[src/rtl/apb_master.sv]
// apb_master: single-outstanding APB3 requester turning a valid/ready command stream into SETUP/ACCESS phases with a wait-state watchdog
module apb_master #(
  parameter int ADDR_W  = 8,
  parameter int DATA_W  = 8,
  parameter int TIMEOUT = 15
) (
  input  logic              i_clk,
  input  logic              i_reset_n,
  input  logic              i_cmd_valid,
  output logic              o_cmd_ready,
  input  logic [ADDR_W-1:0] i_cmd_addr,
  input  logic              i_cmd_write,
  input  logic [DATA_W-1:0] i_cmd_wdata,
  output logic              o_psel,
  output logic              o_penable,
  output logic              o_pwrite,
  output logic [ADDR_W-1:0] o_paddr,
  output logic [DATA_W-1:0] o_pwdata,
  input  logic              i_pready,
  input  logic              i_pslverr,
  input  logic [DATA_W-1:0] i_prdata,
  output logic              o_rsp_valid,
  output logic              o_rsp_err,
  output logic [DATA_W-1:0] o_rsp_rdata
);
  localparam int CW = $clog2(TIMEOUT + 1);
  typedef enum logic [1:0] {IDLE, SETUP, ACCESS} state_t;
  state_t state, state_nx;
  logic [CW-1:0] cnt;
  logic accept, expire, done;
  assign o_cmd_ready = state == IDLE;
  always_comb begin
    accept   = state == IDLE && i_cmd_valid;
    expire   = !i_pready && cnt == CW'(TIMEOUT - 1);
    done     = state == ACCESS && (i_pready || expire);
    state_nx = accept ? SETUP : state == SETUP ? ACCESS : done ? IDLE : state;
  end
  always_ff @(posedge i_clk) begin
    if (!i_reset_n) state <= IDLE;
    else state <= state_nx;
  end
  always_ff @(posedge i_clk) begin
    if (!i_reset_n) begin
      o_psel      <= 1'b0;
      o_penable   <= 1'b0;
      o_pwrite    <= 1'b0;
      o_paddr     <= '0;
      o_pwdata    <= '0;
      o_rsp_valid <= 1'b0;
      o_rsp_err   <= 1'b0;
      o_rsp_rdata <= '0;
      cnt         <= '0;
    end else begin
      o_rsp_valid <= done;
      if (accept) begin
        o_psel    <= 1'b1;
        o_penable <= 1'b0;
        o_paddr   <= i_cmd_addr;
        o_pwrite  <= i_cmd_write;
        o_pwdata  <= i_cmd_wdata;
      end
      if (state == SETUP) begin
        o_penable <= 1'b1;
        cnt       <= '0;
      end
      if (state == ACCESS && !i_pready) cnt <= cnt + 1'b1;
      if (done) begin
        o_psel      <= 1'b0;
        o_penable   <= 1'b0;
        o_rsp_err   <= !i_pready || i_pslverr;
        o_rsp_rdata <= (i_pready && !o_pwrite && !i_pslverr) ? i_prdata : '0;
      end
    end
  end
endmodule

[config.mk]
export PLATFORM = ihp-sg13g2
export DESIGN_NAME = apb_master
export DESIGN_NICKNAME = d
export VERILOG_FILES = /design/src/rtl/apb_master.sv
export SDC_FILE = /design/constraint.sdc
export NUM_CORES = 1
export LEC_CHECK = 0
export BUFFER_PORTS_ARGS = -buffer_cell sg13g2_buf_1
export CORE_MARGIN = 22
export CORE_UTILIZATION = 39
export DETAILED_ROUTE_END_ITERATION = 6
export PLACE_DENSITY = 0.71
export SLEW_MARGIN = 40
export SYNTH_ARGS = -nofsm -noshare
export SYNTH_HDL_FRONTEND = slang
export SYNTH_SLANG_ARGS = --single-unit
[constraint.sdc]
create_clock -name i_clk -period 2.5 [get_ports i_clk]
set_input_delay 0.5 -clock i_clk [delete_from_list [all_inputs] [get_ports i_clk]]
set_output_delay 0.5 -clock i_clk [all_outputs]
set_load 0.01 [all_outputs]
## Yosys cells after proc, flatten, opt, wreduce, memory -nomap -nowiden

Cells that the tools add are included.

| word-level totals | value |
|---|---|
| bits in registers | 35 |
| output and inout port bits | 30 |

| cells by class | value |
|---|---|
| add/subtract/negate cells | 1 |
| equality and inequality tests | 3 |
| muxes and demuxes | 8 |
| bitwise gates (word level) | 1 |
| reduce and logical (&&, ||, !) cells | 18 |

Operators by type and width:

| operator | number |
|---|---|
| $mux W4 | 2 |
| $mux W8 | 1 |
| $logic_and A1 B1 Y1 | 6 |
| $reduce_bool A2 Y1 | 3 |
| $add A4 B1 Y4 const B | 1 |
| $eq A4 B4 Y1 const B | 1 |
| $mux W2 | 2 |
| $reduce_or A2 Y1 | 2 |
| $logic_not A1 Y1 | 3 |
| $mux W1 | 3 |
| $reduce_bool A3 Y1 | 1 |
| $eq A2 B1 Y1 const B | 1 |
| $eq A2 B2 Y1 const B | 1 |
| $logic_not A2 Y1 | 1 |
| $logic_or A1 B1 Y1 | 2 |
| $not A1 Y1 | 1 |

## Logic depth before layout (Yosys ltp)

Gate-level depths: netlist (run 1).

| depth | value |
|---|---|
| depth in word-level cells | 7 |
| gate-level depth with buffers | 5 |
| mapped depth without buffers | 4 |

## Worst setup path before layout (run 1)

No wires, ideal clock.

| path | value |
|---|---|
| kind | input port to flip-flop |
| from | input port i_reset_n |
| to | register o_rsp_rdata[0] |
| data arrival time | 0.962 ns |
| slack | 1.410 ns |
| cell stages on the path | 4 |
| path buffers | 0 |
| cell sequence | inv_1 nor4_2 nand2_1 o21ai_1 |

RTL lines:

| what | line | source |
|---|---|---|
| from (decl) | 8 | `input logic i_reset_n,` |
| to (signal assigned) | 71 | `o_rsp_rdata <= (i_pready && !o_pwrite && !i_pslverr) ? i_prdata : '0;` |
| to (decl) | 24 | `output logic [DATA_W-1:0] o_rsp_rdata` |

## Worst setup path in the final report (run 1)

| path | value |
|---|---|
| from | register state[1] |
| to | output port o_cmd_ready |

| on the way | value |
|---|---|
| word-level cells in the longest chain between the ends | 1 |

Ends and longest elaborated chain:

| what | line | source |
|---|---|---|
| from (decl) | 28 | `state_t state, state_nx;` |
| from (signal assigned) | 40 | `else state <= state_nx;` |
| $logic_not A2 Y1 | 31 | `assign o_cmd_ready = state == IDLE;` |
| to (decl) | 10 | `output logic o_cmd_ready,` |

Every way passes these cells.

==> flow_summary.yaml, run 1 <==
status:
  status: "finished, final reports clean"
global_route:
  grt_overflow: 0
  grt_pass1_vias: 1537
  grtUsageTotal_pct: 5.16
  grt_pass1_wl_um: 9820
  antenna_found_initial: 0
  grt_max_degree: 9
min_path:
  worstHoldPathType: "register to register"
setup_path:
  end_kind: "primary output"
  rrSetupSlack_ns: 1.25
  worst_setup_path_start_kind: "register"
  worst-setup-path-type: "register to primary output"
  crit_fanout: 8
  cp.arrival_ns: 1.05
  critical_path_required_ns: 2.00
route:
  metal4_length_um: 42
  drtIter0Drc: 79
  ant_nets: 0
  num_vias: 1452
  wl_metal3_um: 2960
  drc: 0
  drtPass1Iterations: 4
  routedWlPerCell_um: 21.1
  metal2Wirelength_um: 3050
  routed.top_layer: "Metal4"
  drt-vias-per-instance: 5.06
  totalWireLength_um: 6050
cells_and_area:
  fin_cells: 287
  fin_area_sq_mm: 0.00377
  diodes: 0
  area_growth_pct: 27.7
  layout.nets: 314
  drive_gt1_share_pct: 4.18
timing:
  tns_ns: 0
  slew_headroom_pct: 85.3
  fin_worst_skew_ns: 0.00329
  drv_fanout: 0
  period_minus_slack_ns: 1.55
  fmax_ghz: 0.647
  tightestPinTransition_ns: 0.368
  rsz0062_at_grt: "false"
  setup_violations: 0
  period_share_pct: 61.8
  report.final.slew_viol_count: 0
  hold_viol: 0
clocking:
  htreeDepth: 3
  clock_path_buffers: 2
  clk_latency_ns: 0.22
  cts_made_buffers: 9
  path_clk_slew_ns: 0.04
  hold_buffers: 0
  ctsRootBufferMaster: "buf_4"
  cts_resized: 0
  cts_tree: "built"
  cts.sinks: 35
  cts_setup_buffers: 0
synth:
  synth-seq-cells: 35
  synth_top_area_share_pct: 58.1
  synth.distinct_cells: 24
  synthCells: 176
  synth_area_leader_cell: "dfrbpq_1"
  syn_area_per_cell_sq_um: 16.8
  synth_area_leaders: "dfrbpq_1, a21oi_1, nand2_1"
  yosysWarnings: 1
  synth_area_sq_mm: 0.00295
  synth_common_cells: "dfrbpq_1, nand2_1, a21oi_1"
  yosysMostFrequentCell: "dfrbpq_1"
  synth_ff_type: "dfrbpq_1"
  ys_seq_area_share_pct: 58.1
placed_design:
  placed_cells: 273
  place_area_sq_mm: 0.00361
  gp_congestion: 0.547
  port_buffers: 59
  dp.final_hpwl_um: 4930
floorplan:
  coreArea_sq_mm: 0.00722
  fp-row-count: 22
  ios: 60
  tap_cells: 0
  start_util_pct: 40.8
  design.die.area_sq_mm: 0.0172
  die-width_um: 131
  die_h_um: 131
power:
  pwr_density_cell_mw_per_mm2: 306
  leakage_nw: 224
  ir_worst_vdd_v: 0.00283
  power_mw: 1.15
run:
  maxCapViolCount: 0
==> flip-flops by register name (all words and copies together) (netlist names) <==
register	count
o_paddr	8
o_pwdata	8
o_rsp_rdata	8
cnt	4
state	2
o_penable	1
o_psel	1
o_pwrite	1
o_rsp_err	1
o_rsp_valid	1
==> cells by family (layout without fill, tap and decap cells) <==
family	count (synthesis)	count (layout)	share of synthesized area, %
simple gates	72	72	21.0
compound gates	44	44	14.1
buf+inv	24	101	6.58
flops	35	35	58.1
other cells	1	35	0.246
==> routing by layer <==
metal	vias up	track usage, %
Metal1	800	-
Metal3	9	8.77
Metal4	0	0
Metal2	643	12.3
Metal5	-	0
==> critical path, stage by stage, from the launching register on <==
cell      delay (ns)
dfrbpq_1        0.23
nor2_1          0.23
buf_1           0.22
buf_1           0.14
==> path summary, 6_finish.rpt <==
path,startpoint,to,cells after the start
worst max-delay path,state[1],o_cmd_ready,3
worst min-delay path,o_psel,o_psel,2
worst max register to register,state[1],o_pwdata[5],6
worst min register to register,o_psel,o_psel,2
==> report_power, final <==
group,switching [mW],internal (mW)
combinational,0.0564,0.0321
clock,0.132,0.138
sequential,0.00846,0.787
total,0.197,0.956
==> metrics by stage <==
step	hold slack (ns)	setup slack, ns	util (%)
finish	0.295	0.954	52.1
global route	0.318	0.834	52.1
CTS	0.299	0.920	52.1
detailed placement	0.288	1.08	49.9
global placement	0.281	1.13	49.9
floorplan	0.293	1.41	-
==> layout make-up <==
type / count / area (sq um)
tie: 35 / 254
inverter: 14 / 76.2
timing repair buffer: 73 / 530
clock buffer: 9 / 131
fill: 446 / 3460
sequential: 35 / 1710
multi-input combinational: 116 / 1030
clock inverter: 5 / 27.2
==> layout by cell type (no fill, tap or decap), types with 2 or more instances in the layout <==
cell / Yosys / final
a21oi_1: 23 / 23
nor2_1: 8 / 8
buf_1: 5 / 73
buf_4: 0 / 9
inv_1: 14 / 19
o21ai_1: 16 / 16
a22oi_1: 2 / 2
a21o_1: 2 / 2
tiehi: 1 / 35
nor2b_1: 6 / 6
and2_1: 4 / 4
dfrbpq_1: 35 / 35
nor3_1: 3 / 3
nand3_1: 17 / 17
nand2_1: 26 / 26
nand2b_1: 2 / 2
Power figures use the tool's default switching activity.
==> run 2, diff against run 1 <==
--- a/config.mk
+++ b/config.mk
@@ -5,11 +5,12 @@
 export SDC_FILE = /design/constraint.sdc
 export NUM_CORES = 1
 export LEC_CHECK = 0
+export ABC_AREA = 1
 export BUFFER_PORTS_ARGS = -buffer_cell sg13g2_buf_1
 export CORE_MARGIN = 22
 export CORE_UTILIZATION = 39
 export DETAILED_ROUTE_END_ITERATION = 6
-export PLACE_DENSITY = 0.71
+export PLACE_DENSITY = 0.73
 export SLEW_MARGIN = 40
 export SYNTH_ARGS = -nofsm -noshare
 export SYNTH_HDL_FRONTEND = slang
==> constraint.sdc (replaced) <==
create_clock -name i_clk -period 1.4 [get_ports i_clk]
set_input_delay 0.28 -clock i_clk [delete_from_list [all_inputs] [get_ports i_clk]]
set_output_delay 0.28 -clock i_clk [all_outputs]
set_load 0.01 [all_outputs]
==> flow_summary.yaml, run 2 <==
synth:
  synth_area_sq_mm: 0.00304
  syn_area_per_cell_sq_um: 16.5
  synth_area_leaders: "dfrbpq_1, a21oi_1, o21ai_1"
  synth_comb_area_leader: "simple AND/OR/NAND/NOR gates"
  synth.distinct_cells: 19
  synth_area_leader_cell: "dfrbpq_1"
  synth-compound-area-share_pct: 12.8
  synth_top_area_share_pct: 56.3
  yosysMostFrequentCell: "dfrbpq_1"
  yosysWarnings: 1
  synth-seq-cells: 35
  yosys.area_share.simple_pct: 18.5
  synth_common_cells: "dfrbpq_1, inv_1, a21oi_1"
  synth_ff_type: "dfrbpq_1"
  synth_xor_area_share_pct: 0
  ys_seq_area_share_pct: 56.3
  synthMuxAreaShare_pct: 0
  synthCells: 185
route:
  ant_nets: 0
  drc: 0
  drt-vias-per-instance: 4.82
  totalWireLength_um: 6020
  drtIter0Drc: 70
  num_vias: 1433
  routedWlPerCell_um: 20.3
  drtPass1Iterations: 4
global_route:
  grtUsageTotal_pct: 5.01
  grt_overflow: 0
  grt_max_degree: 9
  grt_pass1_wl_um: 9500
  metal2_usage_pct: 13.9
  metal4_usage_pct: 0
  antenna_found_initial: 0
  grt_pass1_vias: 1488
  top_usage_layer: "Metal2"
  grt_util_metal3_pct: 7.04
timing:
  tightestPinTransition_ns: 0.159
  fmax_ghz: 0.962
  tns_ns: 0
  report.final.slew_viol_count: 0
  whs_ns: 0.256
  fin_worst_skew_ns: 0.00466
  drv_fanout: 0
  period_share_pct: 74.3
  hold_viol: 0
  period_minus_slack_ns: 1.04
  slew_headroom_pct: 93.7
  setup_violations: 0
  rsz0062_at_grt: "false"
setup_path:
  cp.arrival_ns: 1.14
  rrSetupSlack_ns: 0.36
  r2r_cells: 6
  worst-setup-path-type: "register to register"
  r2r_end: "o_paddr[4]"
  end_kind: "register"
  critical_path_required_ns: 1.50
  worst_setup_path_start_kind: "register"
  r2r-start: "state[0]"
  crit_fanout: 8
status:
  status: "finished, final reports clean"
run:
  maxCapViolCount: 0
min_path:
  min_to: "o_pwdata[3]"
  worstHoldStart: "i_cmd_wdata[3]"
  min_path_cells: 3
  worstHoldPathType: "primary input to register"
cells_and_area:
  fin_area_sq_mm: 0.00382
  fillerInstances: 468
  drive_gt1_share_pct: 7.74
  diodes: 0
  area_growth_pct: 25.4
  mostFrequentLayoutCell: "buf_1"
  largest_registers: "o_paddr x8, o_pwdata x8, o_rsp_rdata x8"
  layout.nets: 324
  mostFrequentLayoutCells: "buf_1, inv_1, dfrbpq_1, tiehi, a21oi_1"
clocking:
  cts_made_buffers: 9
  ctsRootBufferMaster: "buf_4"
  path_clk_slew_ns: 0.04
  cts_setup_buffers: 0
  cts.sinks: 35
  clk_latency_ns: 0.22
  cts_resized: 0
  htreeDepth: 3
  hold_buffers: 0
  cts_tree: "built"
  clock_path_buffers: 2
floorplan:
  tap_cells: 0
  design.die.area_sq_mm: 0.0175
  start_util_pct: 39.9
  die-width_um: 132
  die_h_um: 132
  fp-row-count: 23
  coreArea_sq_mm: 0.00764
  ios: 60
power:
  netSwitchingFraction_pct: 17.4
  leakage_nw: 248
  p_sw_uw: 362
  seqPwrFrac_pct: 68.8
  pwr_density_cell_mw_per_mm2: 545
  clkPwrFrac_pct: 23.2
  internal_power_mw: 1.72
  comb_power_share_pct: 8.0
  ir_worst_vdd_v: 0.00266
placed_design:
  dp.final_hpwl_um: 4890
  gp_congestion: 0.531
  port_buffers: 59
  place_area_sq_mm: 0.00366
-- run 2: changes by cell type after synthesis, sizes merged, moves of 3 or more --
cell   change
inv       +19
nor3       +9
nand3      -8
nand4      +8
nor2b      -6
and2       -4
nand2      -3
o21ai      +3
-- run 2: how the worst max path moves through the flow --
| stage | depth (start not counted) | from | end | slack, ns |
|---|---|---|---|---|
| detailed placement | 6 | state[0] | o_paddr[4] | 0.35 |
| finish | 6 | state[0] | o_paddr[4] | 0.36 |
| global placement | 6 | state[0] | o_pwdata[7] | 0.36 |
| CTS | 6 | state[0] | o_paddr[4] | 0.34 |
| global route | 6 | state[0] | o_pwdata[7] | 0.23 |
| floorplan | 6 | state[0] | o_pwdata[0] | 0.60 |
-- run 2: power groups by stage --
stage / sequential (mW) / clock (mW) / combinational, mW
2_1_floorplan: 1.45 / 0 / 0.104
3_3_place_gp: 1.44 / 0 / 0.167
3_5_place_dp: 1.45 / 0 / 0.169
4_1_cts: 1.43 / 0.497 / 0.170
5_1_grt: 1.43 / 0.541 / 0.192
6_report: 1.43 / 0.482 / 0.167
-- run 2: per-layer routing --
metal   wire length [um]  vias up  share of wire (%)
Metal1                 -      817                  -
Metal2              3510      589                 58
Metal3              2410       25                 40
Metal4                94        2                1.6
Metal5                 2        -              0.033
-- run 2: logic make-up after synthesis --
logic type,after synthesis
other,1
AOI/OAI and AO/OA,43
DFF,35
and+or+nand+nor,62
buffers and inverters,44
-- run 2: metrics by stage --
step	std cells	worst slack [ns]	util (%)	total power, mW
CTS	297	0.337	50.0	2.10
global route	297	0.228	50.0	2.16
detailed placement	283	0.350	47.9	1.62
finish	297	0.360	50.0	2.08
global placement	283	0.356	47.9	1.61
floorplan	219	0.601	-	1.56
-- run 2: area by class of cell --
type | count | area [sq um] | share of cell area [%]
clock buffers | 9 | 131 | 3.42
clock inverters | 5 | 27.2 | 0.713
inverters | 33 | 191 | 4.99
multi-input cells | 105 | 953 | 25.0
flip-flops and latches | 35 | 1710 | 44.9
tie cells | 35 | 254 | 6.65
repair buffers | 75 | 548 | 14.4
-- run 2: worst max-delay path, stage by stage (launching register included) --
cell	delay [ns]
dfrbpq_1	0.24
nor2_2	0.12
nand2_2	0.11
buf_1	0.13
buf_1	0.15
o21ai_1	0.12
a21oi_1	0.05
==> run 3, diff against run 2 <==
--- a/config.mk
+++ b/config.mk
@@ -5,7 +5,7 @@
 export SDC_FILE = /design/constraint.sdc
 export NUM_CORES = 1
 export LEC_CHECK = 0
-export ABC_AREA = 1
+export ABC_AREA = 0
 export BUFFER_PORTS_ARGS = -buffer_cell sg13g2_buf_1
 export CORE_MARGIN = 22
 export CORE_UTILIZATION = 39
==> constraint.sdc (replaced) <==
create_clock -name i_clk -period 0.9 [get_ports i_clk]
set_input_delay 0.18 -clock i_clk [delete_from_list [all_inputs] [get_ports i_clk]]
set_output_delay 0.18 -clock i_clk [all_outputs]
set_load 0.01 [all_outputs]
==> flow_summary.yaml, run 3 (same netlist as run 1, synthesis figures left out) <==
placed_design:
  dp.final_hpwl_um: 5000
  gp_congestion: 0.530
  preCtsSetupSlack_ns: -0.00130
  port_buffers: 59
route:
  totalWireLength_um: 6170
  drt-vias-per-instance: 4.86
  drtIter0Drc: 62
  num_vias: 1511
  routedWlPerCell_um: 19.8
  ant_nets: 0
  drtPass1Iterations: 4
  drc: 0
power:
  pwr_density_cell_mw_per_mm2: 798
  power_mw: 3.26
  leakage_nw: 214
  netSwitchingFraction_pct: 17.2
  comb_power_share_pct: 9.2
  seqPwrFrac_pct: 67.8
  ir_worst_vdd_v: 0.00973
  internal_power_mw: 2.70
  p_sw_uw: 561
  clkPwrFrac_pct: 23.1
min_path:
  min_path_cells: 3
  worstHoldStart: "i_prdata[3]"
  worstHoldPathType: "primary input to register"
  min_to: "o_rsp_rdata[3]"
clocking:
  cts_made_buffers: 9
  hold_buffers: 0
  clock_path_buffers: 2
  cts.sinks: 35
  ctsRootBufferMaster: "buf_4"
  clk_latency_ns: 0.23
  path_clk_slew_ns: 0.04
  cts_tree: "built"
  htreeDepth: 3
timing:
  fmax_ghz: 1.15
  slew_headroom_pct: 93.4
  tightestPinTransition_ns: 0.166
  tns_ns: 0
  fin_ws_ns: 0.0290
  report.final.slew_viol_count: 0
  period_share_pct: 96.8
  rsz0062_at_grt: "true"
  period_minus_slack_ns: 0.871
  fin_worst_skew_ns: 0.00180
  setup_violations: 0
  drv_fanout: 0
  hold_viol: 0
setup_path:
  rrSetupSlack_ns: 0.05
  crit_fanout: 8
  r2r-start: "cnt[1]"
  critical_path_required_ns: 0.72
  crit_start: "state[1]"
  worst_setup_path_start_kind: "register"
  r2r_cells: 6
  worst-setup-path-type: "register to primary output"
  end_kind: "primary output"
  cp.arrival_ns: 0.69
  r2r_end: "o_rsp_rdata[0]"
cells_and_area:
  layout.nets: 338
  diodes: 0
  fillerInstances: 403
  largest_registers: "o_paddr x8, o_pwdata x8, o_rsp_rdata x8"
  seqCellArea_sq_mm: 0.00172
  area_growth_pct: 38.4
  drive_gt1_share_pct: 12.5
  mostFrequentLayoutCell: "buf_1"
  mostFrequentLayoutCells: "buf_1, tiehi, dfrbpq_1"
  multiInputGateArea_sq_mm: 0.00107
floorplan:
  tap_cells: 0
  fp-row-count: 22
  ios: 60
  die-width_um: 131
  start_util_pct: 40.8
  die_h_um: 131
  coreArea_sq_mm: 0.00722
  design.die.area_sq_mm: 0.0172
run:
  maxCapViolCount: 0
global_route:
  grtUsageTotal_pct: 5.10
  grt_overflow: 0
  grt_pass1_vias: 1570
  grt_max_degree: 9
  antenna_found_initial: 0
  grt_pass1_wl_um: 9600
status:
  status: "finished, final reports clean"
## run 3: worst max-delay path: stages, from the launching register on
cell and delay (ns):
dfrbpq_2 0.20, nor2_2 0.09, buf_8 0.11, buf_8 0.07
## run 3: per-layer routing
metal   vias to the layer above  global-route usage (%)  routed length (um)
Metal5                        -                       0                   0
Metal1                      848                       -                   -
Metal2                      649                    12.3                3220
Metal4                        0                       0                  50
Metal3                       14                    8.51                2900
## run 3: worst max path at each step
| stage | to |
|---|---|
| finish | o_cmd_ready |
| global route | o_cmd_ready |
| CTS | o_pwdata[6] |
| detailed placement | o_rsp_rdata[2] |
| global placement | o_pwdata[6] |
| floorplan | o_rsp_rdata[0] |
## run 3: final cells by class
cell class,instances,area share (%)
tie,35,6.22
clock inverter,5,0.666
clock buffer,9,3.20
sequential,35,42.1
multi-input combinational,116,26.3
inverter,14,1.87
timing repair buffer,97,19.7
## run 3: power by group through the flow
stage / Clock (mW) / Combinational, mW / Sequential [mW]
after floorplan: 0 / 0.141 / 2.24
after global placement: 0 / 0.264 / 2.23
after detailed placement: 0 / 0.268 / 2.23
after CTS: 0.772 / 0.291 / 2.21
after global routing: 0.833 / 0.336 / 2.21
final: 0.752 / 0.299 / 2.21
## run 3: per-stage QoR
stage               utilization (%)  hold WS [ns]  instance area (sq um)  std cells
global placement               51.9         0.275                   3750        288
finish                         56.5         0.110                   4080        311
global route                   56.5        0.0970                   4080        311
CTS                            54.8         0.104                   3960        303
detailed placement             51.9         0.284                   3750        288
floorplan                         -         0.265                   3200        210
## run 3: repair_timing
| item | CTS | global route |
|---|---|---|
| resized for setup | 9 | 14 |
| setup buffers | 1 | 8 |
| pin swaps | 1 | 9 |
| setup endpoints to repair | 5 | 30 |
